$ cat config.mk
export PLATFORM = asap7
export DESIGN_NAME = gc_response_rx
export DESIGN_NICKNAME = d
export VERILOG_FILES = /design/src/rtl/gc_response_rx.sv
export SDC_FILE = /design/constraint.sdc
export NUM_CORES = 1
export LEC_CHECK = 0
export ABC_AREA = 1
export BUFFER_PORTS_ARGS = -buffer_cell BUFx4_ASAP7_75t_R
export CAP_MARGIN = 20
export CORE_MARGIN = 1
export CORE_UTILIZATION = 50
export CORNER = BC
export CTS_BUF_LIST = BUFx4_ASAP7_75t_R BUFx8_ASAP7_75t_R BUFx16f_ASAP7_75t_R
export DETAILED_ROUTE_END_ITERATION = 12
export GPL_TIMING_DRIVEN = 0
export PLACE_DENSITY = 0.83
export SETUP_SLACK_MARGIN = 2.0
export SYNTH_ARGS = -nofsm -noshare
export SYNTH_HDL_FRONTEND = slang
export SYNTH_SLANG_ARGS = --single-unit
$ cat constraint.sdc
# times in ps, capacitances in fF
create_clock -name PCLK -period 288 [get_ports PCLK]
set_input_delay 57.6 -clock PCLK [delete_from_list [all_inputs] [get_ports PCLK]]
set_output_delay 57.6 -clock PCLK [all_outputs]
set_load 1 [all_outputs]
$ cat src/rtl/gc_response_rx.sv
// gc_response_rx: times the low pulses of a controller reply on the data line,
// assembles the 64 data bits MSB-first, checks the stop bit and publishes the
// last good report split into its fields.
module gc_response_rx #(
  parameter int SAMPLE_CYC  = 200,
  parameter int LOW_MAX_CYC = 450,
  parameter int GAP_MAX_CYC = 600,
  parameter int ARM_TMO_CYC = 10000,
  parameter int RESP_BITS   = 64
) (
  input  logic        PCLK,
  input  logic        PRESERN,
  input  logic        arm,
  input  logic        data_in,
  output logic        busy,
  output logic        report_valid,
  output logic        rx_error,
  output logic [1:0]  err_code,
  output logic [63:0] report,
  output logic [15:0] buttons,
  output logic [7:0]  joy_x,
  output logic [7:0]  joy_y,
  output logic [7:0]  c_x,
  output logic [7:0]  c_y,
  output logic [7:0]  trig_l,
  output logic [7:0]  trig_r
);

  localparam int CNT_W  = 16;
  localparam int NBIT_W = $clog2(RESP_BITS + 1);

  localparam logic [CNT_W-1:0]  SAMPLE_AT = CNT_W'(SAMPLE_CYC - 1);
  localparam logic [CNT_W-1:0]  LOW_MAX   = CNT_W'(LOW_MAX_CYC);
  localparam logic [CNT_W-1:0]  GAP_MAX   = CNT_W'(GAP_MAX_CYC);
  localparam logic [CNT_W-1:0]  ARM_TMO   = CNT_W'(ARM_TMO_CYC);
  localparam logic [NBIT_W-1:0] LAST_BIT  = NBIT_W'(RESP_BITS);

  localparam logic [1:0] ERR_NOREPLY = 2'd0;
  localparam logic [1:0] ERR_STUCK   = 2'd1;
  localparam logic [1:0] ERR_GAP     = 2'd2;
  localparam logic [1:0] ERR_BADSTOP = 2'd3;

  typedef enum logic [2:0] {
    IDLE,
    WAIT_START,
    LOW,
    HIGH,
    FINISH
  } rxState_t;

  rxState_t          state;
  logic              syncMeta;
  logic              ds;
  logic              dsPrev;
  logic [CNT_W-1:0]  cnt;
  logic [NBIT_W-1:0] nbit;
  logic [63:0]       sh;
  logic              sampled;
  logic              fall;

  // Two-flop synchroniser plus one history flop for edge detection; idle line is high
  always_ff @(posedge PCLK or negedge PRESERN) begin
    if (!PRESERN) begin
      syncMeta <= 1'b1;
      ds       <= 1'b1;
      dsPrev   <= 1'b1;
    end else begin
      syncMeta <= data_in;
      ds       <= syncMeta;
      dsPrev   <= ds;
    end
  end

  assign fall = dsPrev & ~ds;

  // Reception FSM: pulse timing, bit assembly, stop check and registered status outputs
  always_ff @(posedge PCLK or negedge PRESERN) begin
    if (!PRESERN) begin
      state        <= IDLE;
      cnt          <= '0;
      nbit         <= '0;
      sh           <= '0;
      sampled      <= 1'b0;
      busy         <= 1'b0;
      report_valid <= 1'b0;
      rx_error     <= 1'b0;
      err_code     <= ERR_NOREPLY;
      report       <= '0;
    end else begin
      report_valid <= 1'b0;
      rx_error     <= 1'b0;
      if (cnt != '1) cnt <= cnt + 1'b1;

      case (state)
        IDLE: begin
          if (arm) begin
            state <= WAIT_START;
            cnt   <= '0;
            sh    <= '0;
            nbit  <= '0;
            busy  <= 1'b1;
          end
        end

        WAIT_START: begin
          if (fall) begin
            state   <= LOW;
            cnt     <= '0;
            sampled <= 1'b0;
          end else if (cnt == ARM_TMO) begin
            state <= FINISH; cnt <= '0; busy <= 1'b0;
            rx_error <= 1'b1; err_code <= ERR_NOREPLY;
          end
        end

        LOW: begin
          if (cnt == SAMPLE_AT) begin
            if (nbit == LAST_BIT) begin
              // Stop bit: a short low (sampled high) closes the reply
              state <= FINISH; cnt <= '0; busy <= 1'b0;
              if (ds) begin
                report       <= sh;
                report_valid <= 1'b1;
              end else begin
                rx_error <= 1'b1;
                err_code <= ERR_BADSTOP;
              end
            end else begin
              sh      <= {sh[62:0], ds};
              nbit    <= nbit + 1'b1;
              sampled <= 1'b1;
              if (ds) begin
                state <= HIGH;
                cnt   <= '0;
              end
            end
          end else if (sampled && ds) begin
            state <= HIGH;
            cnt   <= '0;
          end else if (!ds && cnt == LOW_MAX) begin
            state <= FINISH; cnt <= '0; busy <= 1'b0;
            rx_error <= 1'b1; err_code <= ERR_STUCK;
          end
        end

        HIGH: begin
          if (fall) begin
            state   <= LOW;
            cnt     <= '0;
            sampled <= 1'b0;
          end else if (cnt == GAP_MAX) begin
            state <= FINISH; cnt <= '0; busy <= 1'b0;
            rx_error <= 1'b1; err_code <= ERR_GAP;
          end
        end

        // One-cycle completion slot; an arm seen here is dropped
        FINISH: begin
          state <= IDLE;
          cnt   <= '0;
        end

        default: begin
          state <= IDLE;
          cnt   <= '0;
          busy  <= 1'b0;
        end
      endcase
    end
  end

  assign buttons = report[63:48];
  assign joy_x   = report[47:40];
  assign joy_y   = report[39:32];
  assign c_x     = report[31:24];
  assign c_y     = report[23:16];
  assign trig_l  = report[15:8];
  assign trig_r  = report[7:0];

endmodule

==> results of run 1 <==
==> path summary, 6_finish.rpt <==
| check | cells past startpoint | start | endpoint | slack, ps |
|---|---|---|---|---|
| setup reg to reg | 9 | cnt[8]$_DFF_PN0_ | cnt[0]$_DFF_PN0_ | 34 |
| min in group asynchronous | 3 | PRESERN | cnt[2]$_DFF_PN0_ | 8 |
| setup / recovery | 9 | cnt[8]$_DFF_PN0_ | cnt[0]$_DFF_PN0_ | 34 |
| max in group asynchronous | 4 | PRESERN | report[6]$_DFFE_PN0P_ | 173 |
| hold / removal | 3 | data_in | syncMeta$_DFF_PN1_ | 7 |
| hold reg to reg | 1 | syncMeta$_DFF_PN1_ | ds$_DFF_PN1_ | 28 |
==> synthesized netlist by cell type (9+ instances only) <==
library cell and number:
AND2x2 29, AND3x1 67, AO21x1 78, AO21x2 51, AOI21x1 18, BUFx2 73
BUFx6f 13, DFFASRHQNx1 163, INVx1 169, NAND2x1 45, NAND3x1 9, NOR2x1 110
OA21x2 11, OAI21x1 12, OAI22x1 10
==> area by class of cell <==
type / instances / area [um2] / share of cell area (%)
Clock buffer: 17 / 5.23 / 3.28
Tap cell: 116 / 3.38 / 2.12
Tie cell: 163 / 7.13 / 4.47
Timing Repair Buffer: 143 / 14.9 / 9.34
Buffer: 106 / 10.3 / 6.49
Multi-Input combinational cell: 466 / 45.2 / 28.4
Sequential cell: 163 / 61.8 / 38.8
Clock inverter: 15 / 3.79 / 2.38
Inverter: 173 / 7.63 / 4.78
==> critical path: stages (launching register included) <==
cell and delay, ps:
DFFASRHQNx1 60, INVx1 28, NOR2x1 13, NAND2x1 11, NOR2x1 9, AOI21x1 17, OAI21x1 16, NAND3x1 36
BUFx6f 24, OA21x2 17
==> power by group <==
group	internal (mW)	total [mW]	switching (mW)
registers	0.513	0.534	0.0212
logic	0.139	0.400	0.261
clock network	0.595	1.04	0.443
==> routing by layer <==
metal	up-vias	part of all wire [%]	track usage [%]
M7	-	0	0
M6	0	0	0
M5	0	2.5	1.91
M4	77	8.9	2.16
M3	471	52	17.2
M2	4521	37	18.9
M1	3221	-	-
==> kinds of logic after synthesis <==
logic type	Yosys count
xor+xnor	6
compound gates	182
simple gates	278
other cells	1
flops	163
buf+inv	279
==> state kept, by name, indices dropped and copies added (netlist names), 2 cells and up <==
signal and flops:
err_code 2, sh 64, state 3, nbit 7, report 64, cnt 16
==> stage by stage <==
step	instances	hold slack, ps	utilization, %	instance area (um2)
4_1_cts	1362	6.04	64.5	159
6_report	1362	6.58	64.5	159
5_1_grt	1362	3.42	64.5	159
2_1_floorplan	1071	30.8	-	132
3_5_place_dp	1325	31.7	60.7	150
3_3_place_gp	1323	31.7	60.5	149
==> metrics.yaml, run 1 <==
status: "finished clean"
fp-row-count: 58
drv_cap: 0
async_flop_share_pct: 100
synth_top_area_cell: "DFFASRHQNx1"
layout-area-overhead-vs-synth_pct: 27.5
crit_fanout: 10
p_per_area_mw_per_mm2: 12400
synth_area_leaders: "DFFASRHQNx1, NOR2x1, INVx1"
portBuffers: 136
ant_nets: 0
clock-skew-final_ps: 9.32
grt_max_degree: 75
place_hpwl_mm: 1.61
firstDrtPassIters: 4
drive_above_1_share_pct: 31.6
cts_max_level: 4
final_net_count: 1237
synth-simple-area-share_pct: 20.7
cts_tree: "built"
routed-wl-m3_mm: 1.09
overflow: 0
synth_top_area_share_pct: 49.4
via_count: 8290
cts_root_buf: "BUFx4"
period_share_pct: 88.1
synth_comb_area_leader: "simple AND/OR/NAND/NOR gates"
synth_cell_types: 30
setup_viol: 0
clk_pin_slew_ps: 14
ys_ff_latch: 163
period_minus_slack_ps: 254
cts_setup_buffers: 0
fmax_mhz: 3940
syn_inst: 909
coreArea_um2: 247
clk_path_buf_depth: 2
setup.worst_path.end_class: "register"
totalWireLength_mm: 2.10
postCtsHoldBufs: 5
ys_warn_count: 1
maxSlewHeadroom_pct: 41.0
yosysSeqAreaShare_pct: 49.4
die_y_um: 17.8
dr_wl_m4_um: 188
cts.sinks: 163
synth-xor-area-share_pct: 0.770
start_kind: "register"
grt_pass1_wl_mm: 3.51
clock_latency_ps: 82
drc_errors: 0
cts_resized: 0
finalHoldViolations: 0
fillers: 1194
path_class: "reg2reg"
wl_per_cell_um: 1.54
tightest_slew_ps: 189
drt_iter0_drc: 173
grt_setup_unrepaired: "false"
layout_setup_ws_ps: 34.3
place_congestion: 0.547
totalPowerFinal_mw: 1.97
grt_pass1_vias: 7542
synthFlopType: "DFFASRHQNx1"
avgSynthCellArea_um2: 0.138
yosys.area_share.adder_pct: 0
pre_cts_slack_ps: 43.9
insertedDiodeCount: 0
die_width_um: 17.8
die-area_um2: 317
start_util_pct: 50.6
ios: 137
track_usage_pct: 8.20
slew_violations: 0
syn_area_um2: 125
detail_route.vias_per_cell: 6.09
cts-buffers-inserted: 17
peakVddDrop_mv: 7.14
layout_commonest_cell: "INVx1"
power_leakage_nw: 90.2
fin_tns_setup_ps: 0
critPathRequiredTime_ps: 350
layout_common_cells: "INVx1, DFFASRHQNx1, TIEHIx1, BUFx4, NOR2x1"
hp-class: "in2reg"
drt-m2-wl_um: 769
synth_compound_area_share_pct: 14.7
critical_path_arrival_ps: 315
(Power assumes the default switching activity.)
==> run 2, diff against run 1 <==
==> constraint.sdc (replaced) <==
# times in ps, capacitances in fF
create_clock -name PCLK -period 288 [get_ports PCLK]
set_input_delay 14.4 -clock PCLK [delete_from_list [all_inputs] [get_ports PCLK]]
set_output_delay 14.4 -clock PCLK [all_outputs]
set_load 1 [all_outputs]
==> metrics.yaml, run 2 (synthesized netlist as in run 1, its figures left out) <==
drc_errors: 0  # unchanged
hold_depth: 6  # was 3
critical_path_arrival_ps: 314  # was 315 ps
track_usage_pct: 8.24  # was 8.20%
detail_route.vias_per_cell: 6.08  # was 6.09
fin_tns_setup_ps: 0  # unchanged
min_from: "arm"  # was data_in
finalHoldViolations: 0  # unchanged
wl_per_cell_um: 1.54  # about the same
grt_max_degree: 75  # unchanged
crit_fanout: 10  # unchanged
slew_violations: 0  # unchanged
setup_viol: 0  # unchanged
firstDrtPassIters: 4  # unchanged
portBuffers: 136  # unchanged
cts-buffers-inserted: 17  # unchanged
drive_above_1_share_pct: 32.1  # was 31.6%
r2r_cells: 9  # unchanged
rrSetupSlack_ps: 35  # was 34 ps
maxSlewHeadroom_pct: 43.4  # was 41.0%
cts_max_level: 4  # unchanged
grt_setup_unrepaired: "false"  # unchanged
clock-skew-final_ps: 9.32  # about the same
place_hpwl_mm: 1.61  # unchanged
peakVddDrop_mv: 7.04  # was 7.14 mV
coreArea_um2: 247  # unchanged
clock_latency_ps: 82  # about the same
p_per_area_mw_per_mm2: 12400  # about the same
layout_commonest_cell: "INVx1"  # unchanged
regToRegStartpoint: "cnt[8]$_DFF_PN0_"  # unchanged
layout_common_cells: "INVx1, DFFASRHQNx1, TIEHIx1, BUFx4, NOR2x1"  # unchanged
period_share_pct: 87.7  # was 88.1%
min_to: "nbit[4]$_DFFE_PN0P_"  # was syncMeta$_DFF_PN1_
period_minus_slack_ps: 253  # was 254 ps
ant_nets: 0  # unchanged
layout-area-overhead-vs-synth_pct: 28.0  # was 27.5%
cts.sinks: 163  # unchanged
tightest_slew_ps: 181  # was 189 ps
die_y_um: 17.8  # unchanged
critPathRequiredTime_ps: 349  # was 350 ps
setup.worst_path.end_class: "register"  # unchanged
drt_iter0_drc: 170  # was 173
insertedDiodeCount: 0  # unchanged
layout_setup_ws_ps: 35.4  # was 34.3 ps
r2r_end: "cnt[0]$_DFF_PN0_"  # unchanged
die-area_um2: 317  # unchanged
clk_path_buf_depth: 2  # unchanged
start_kind: "register"  # unchanged
place_congestion: 0.547  # unchanged
grt_pass1_wl_mm: 3.53  # was 3.51 mm
via_count: 8340  # was 8290
cts_root_buf: "BUFx4"  # unchanged
path_class: "reg2reg"  # unchanged
cts_tree: "built"  # unchanged
totalWireLength_mm: 2.11  # was 2.10 mm
overflow: 0  # unchanged
power_leakage_nw: 90.6  # was 90.2 nW
clk_pin_slew_ps: 14  # about the same
cts_setup_buffers: 0  # unchanged
hp-class: "in2reg"  # unchanged
fp-row-count: 58  # unchanged
fmax_mhz: 3960  # was 3940 MHz
die_width_um: 17.8  # unchanged
ios: 137  # unchanged
start_util_pct: 50.6  # unchanged
drv_cap: 0  # unchanged
grt_pass1_vias: 7566  # was 7542
top_regs: "report (64), sh (64), cnt (16)"  # unchanged
final_net_count: 1246  # was 1237
status: "finished clean"  # unchanged
pre_cts_slack_ps: 43.9  # unchanged
==> run 2: worst max-delay path: stages, from the launching register on <==
cell	delay, ps
DFFASRHQNx1	60
INVx1	28
NOR2x1	13
NAND2x1	10
NOR2x1	9
AOI21x1	17
OAI21x1	16
NAND3x1	36
BUFx6f	24
OA21x2	17
==> run 2: worst max path at each step <==
| stage | from | endpoint | slack, ps | cells after the start |
|---|---|---|---|---|
| 5_1_grt | cnt[8]$_DFF_PN0_ | cnt[0]$_DFF_PN0_ | 26 | 9 |
| 4_1_cts | cnt[8]$_DFF_PN0_ | cnt[0]$_DFF_PN0_ | 37 | 9 |
| 6_report | cnt[8]$_DFF_PN0_ | cnt[0]$_DFF_PN0_ | 35 | 9 |
| 2_1_floorplan | cnt[8]$_DFF_PN0_ | cnt[0]$_DFF_PN0_ | 65 | 9 |
| 3_5_place_dp | cnt[8]$_DFF_PN0_ | cnt[6]$_DFF_PN0_ | 44 | 9 |
| 3_3_place_gp | cnt[8]$_DFF_PN0_ | cnt[5]$_DFF_PN0_ | 43 | 9 |
==> run 2: what timing repair did <==
item,4_1_cts,5_1_grt
hold buffers,14,0
gates resized for setup,0,0
hold endpoints to repair,172,0
==> run 2: layout make-up <==
type	count	area [um2]
fillers	1204	86.9
flip-flops and latches	163	61.8
multi-input cells	466	45.2
repair buffers	152	15.5
plain buffers	106	10.3
inverters	173	7.63
tie cells	163	7.13
clock buffers	17	5.23
clock inverters	15	3.79
well taps	116	3.38
==> run 2: per-layer routing <==
layer	share of wire (%)	vias to the layer above	wire (um)	GRT usage, %
M7	0	-	0	0
M6	0	0	0	0
M5	2.4	0	51	1.91
M4	8.9	78	187	2.16
M3	52	473	1100	17.3
M2	37	4550	771	19.0
M1	-	3239	-	-
==> run 2: power breakdown <==
part / switching (mW) / leakage [nW] / internal (mW) / total [mW]
registers: 0.0212 / 16.3 / 0.513 / 0.535
clock network: 0.444 / 6.82 / 0.595 / 1.04
logic: 0.262 / 67.5 / 0.143 / 0.405
total: 0.727 / 90.6 / 1.25 / 1.98
==> run 2: through the flow <==
stage	total power [mW]	area [um2]	utilization [%]	cells	hold slack, ps
floorplan	0.871	132	-	1071	-11.4
CTS	1.99	160	64.8	1371	0.737
global route	2.04	160	64.8	1371	1.63
finish	1.98	160	64.8	1371	2.62
detailed placement	0.946	150	60.7	1325	20.7
global placement	0.939	149	60.5	1323	20.7
==> run 3, diff against run 2 <==
--- a/config.mk
+++ b/config.mk
@@ -6,15 +6,15 @@
 export NUM_CORES = 1
 export LEC_CHECK = 0
 export ABC_AREA = 1
-export BUFFER_PORTS_ARGS = -buffer_cell BUFx4_ASAP7_75t_R
 export CAP_MARGIN = 20
 export CORE_MARGIN = 1
 export CORE_UTILIZATION = 50
 export CORNER = BC
 export CTS_BUF_LIST = BUFx4_ASAP7_75t_R BUFx8_ASAP7_75t_R BUFx16f_ASAP7_75t_R
 export DETAILED_ROUTE_END_ITERATION = 12
+export DONT_BUFFER_PORTS = 1
 export GPL_TIMING_DRIVEN = 0
-export PLACE_DENSITY = 0.83
+export PLACE_DENSITY = 0.79
 export SETUP_SLACK_MARGIN = 2.0
 export SYNTH_ARGS = -nofsm -noshare
 export SYNTH_HDL_FRONTEND = slang
==> metrics.yaml, run 3 (synthesized netlist as in run 1, its figures left out) <==
cts.sinks: 163  # unchanged
worst-path-buf-inv: 2  # unchanged
die_y_um: 17.8  # unchanged
drt_iter0_drc: 115  # was 170
layout_commonest_cell: "INVx1"  # unchanged
internal_power_mw: 1.24  # was 1.25 mW
pre_cts_slack_ps: 41.3  # was 43.9 ps
totalWireLength_mm: 2.02  # was 2.11 mm
pwr-share-seq_pct: 28.0  # was 27.0%
fmax_mhz: 3980  # was 3960 MHz
slowest_stage: "DFFASRHQNx1"  # unchanged
slew_violations: 100  # was 0
die_width_um: 17.8  # unchanged
wl_per_cell_um: 1.63  # was 1.54 um
die-area_um2: 317  # unchanged
firstDrtPassIters: 3  # was 4
clk_path_buf_depth: 2  # unchanged
path_class: "reg2reg"  # unchanged
clk_pin_slew_ps: 11  # was 14 ps
min_from: "arm"  # unchanged
cpLargestDelayFamily: "simple AND/OR/NAND/NOR gates"  # unchanged
final_area_um2: 144  # was 160 um2
cts_max_level: 4  # unchanged
ios: 137  # unchanged
grt_pass1_vias: 7346  # was 7566
hp-class: "in2reg"  # unchanged
place_congestion: 0.545  # was 0.547
place_hpwl_mm: 1.47  # was 1.61 mm
cts_root_buf: "BUFx4"  # unchanged
p_sw_share_pct: 35.3  # was 36.7%
crit_path_start: "cnt[8]$_DFF_PN0_"  # unchanged
detail_route.vias_per_cell: 6.25  # was 6.08
p_switching_mw: 0.674  # was 0.727 mW
cpMostUsedCell: "NOR2x1"  # unchanged
setup.worst_path.end_class: "register"  # unchanged
via_count: 7748  # was 8340
peakVddDrop_mv: 7.59  # was 7.04 mV
period_share_pct: 87.1  # was 87.7%
grt_pass1_wl_mm: 3.40  # was 3.53 mm
drc_errors: 0  # unchanged
tightest_slew_ps: 509  # was 181 ps
violations: "slew limit"
power_leakage_nw: 75.5  # was 90.6 nW
status: "finished with violations"  # was finished clean
fillers: 1262  # was 1204
regToRegStartpoint: "cnt[8]$_DFF_PN0_"  # unchanged
cts_tree: "built"  # unchanged
coreArea_um2: 247  # unchanged
setup_viol: 0  # unchanged
portBuffers: 0  # was 136
start_util_pct: 50.6  # unchanged
slowest_delay_ps: 59  # was 60 ps
fp-row-count: 58  # unchanged
grt_setup_unrepaired: "false"  # unchanged
period_minus_slack_ps: 251  # was 253 ps
crit_fanout: 10  # unchanged
maxSlewHeadroom_pct: -59.0  # was 43.4%
fin_tns_setup_ps: 0  # unchanged
finalHoldViolations: 0  # unchanged
track_usage_pct: 7.97  # was 8.24%
clock-skew-final_ps: 9.47  # was 9.32 ps
cts-buffers-inserted: 17  # unchanged
layout_setup_ws_ps: 37.0  # was 35.4 ps
p_per_area_mw_per_mm2: 13200  # was 12400 mW/mm2
critPathRequiredTime_ps: 350  # was 349 ps
place_area_um2: 135  # was 150 um2
pwr-share-clk_pct: 51.3  # was 52.5%
clock_latency_ps: 82  # about the same
final_net_count: 1115  # was 1246
drive_above_1_share_pct: 24.1  # was 32.1%
drv_cap: 0  # unchanged
critical_path_arrival_ps: 313  # was 314 ps
layout-area-overhead-vs-synth_pct: 15.5  # was 28.0%
ant_nets: 0  # unchanged
start_kind: "register"  # unchanged
top_regs: "report (64), sh (64), cnt (16)"  # unchanged
layout_common_cells: "INVx1, DFFASRHQNx1, TIEHIx1, NOR2x1, BUFx2"  # was INVx1, DFFASRHQNx1, TIEHIx1, BUFx4, NOR2x1
crit_chain: "INVx1 > NOR2x1 > NAND2x1 > NOR2x1 > AOI21x1 > OAI21x1 > NAND3x1 > BUFx6f > OA21x2"  # unchanged
overflow: 0  # unchanged
p_comb_share_pct: 20.7  # was 20.5%
grt_max_degree: 161  # was 75
insertedDiodeCount: 0  # unchanged
==> run 3: worst register-to-register path, stage delays in order, from the launching register on <==
cell and delay (ps):
DFFASRHQNx1 59, INVx1 29, NOR2x1 13, NAND2x1 11, NOR2x1 10, AOI21x1 17
OAI21x1 17, NAND3x1 36, BUFx6f 26, OA21x2 18
==> run 3: through the flow <==
| stage | hold WS [ps] | std cells | util, % | power [mW] |
|---|---|---|---|---|
| after floorplan | -11.4 | 1071 | - | 0.871 |
| after global placement | 4.51 | 1187 | 54.9 | 0.907 |
| after detailed placement | 4.51 | 1187 | 54.9 | 0.909 |
| after CTS | 5.63 | 1239 | 58.5 | 1.92 |
| after global routing | 6.85 | 1239 | 58.5 | 1.97 |
| final | 7.01 | 1239 | 58.5 | 1.91 |
==> run 3: worst paths after layout <==
| path | endpoint | slack [ps] | cells after the start |
|---|---|---|---|
| setup reg to reg | cnt[0]$_DFF_PN0_ | 37 | 9 |
| min in group asynchronous | report[55]$_DFFE_PN0P_ | 7 | 7 |
| max in group asynchronous | err_code[1]$_DFFE_PN0P_ | 107 | 7 |
| setup / recovery | cnt[0]$_DFF_PN0_ | 37 | 9 |
| hold reg to reg | ds$_DFF_PN1_ | 32 | 1 |
| hold / removal | nbit[6]$_DFFE_PN0P_ | 7 | 7 |
==> run 3: power groups by stage <==
stage	clock network [mW]	logic [mW]	registers [mW]
after floorplan	0	0.326	0.545
after global placement	0	0.360	0.546
after detailed placement	0	0.363	0.546
after CTS	0.988	0.396	0.535
after global routing	1.02	0.417	0.536
final	0.981	0.395	0.535
==> run 3: cell type report <==
cell class | instances | area (um2) | area share (%)
clock buffers | 18 | 5.41 | 3.75
inverters | 173 | 7.63 | 5.28
plain buffers | 106 | 10.3 | 7.16
tie cells | 163 | 7.13 | 4.94
well taps | 116 | 3.38 | 2.34
multi-input cells | 466 | 45.2 | 31.3
flip-flops and latches | 163 | 61.8 | 42.8
repair buffers | 21 | 1.74 | 1.20
clock inverters | 13 | 1.82 | 1.26
==> run 3: routing by layer <==
layer / track usage (%) / wire length, um
M4: 2.11 / 182
M7: 0 / 0
M2: 18.5 / 752
M5: 2.00 / 60
M6: 0 / 0
M3: 16.4 / 1020
==> run 3: timing repair <==
action | in CTS | in global routing
endpoints found under the setup margin | 0 | 0
setup buffers | 0 | 0
hold endpoints to repair | 193 | 0
hold buffers | 21 | 0
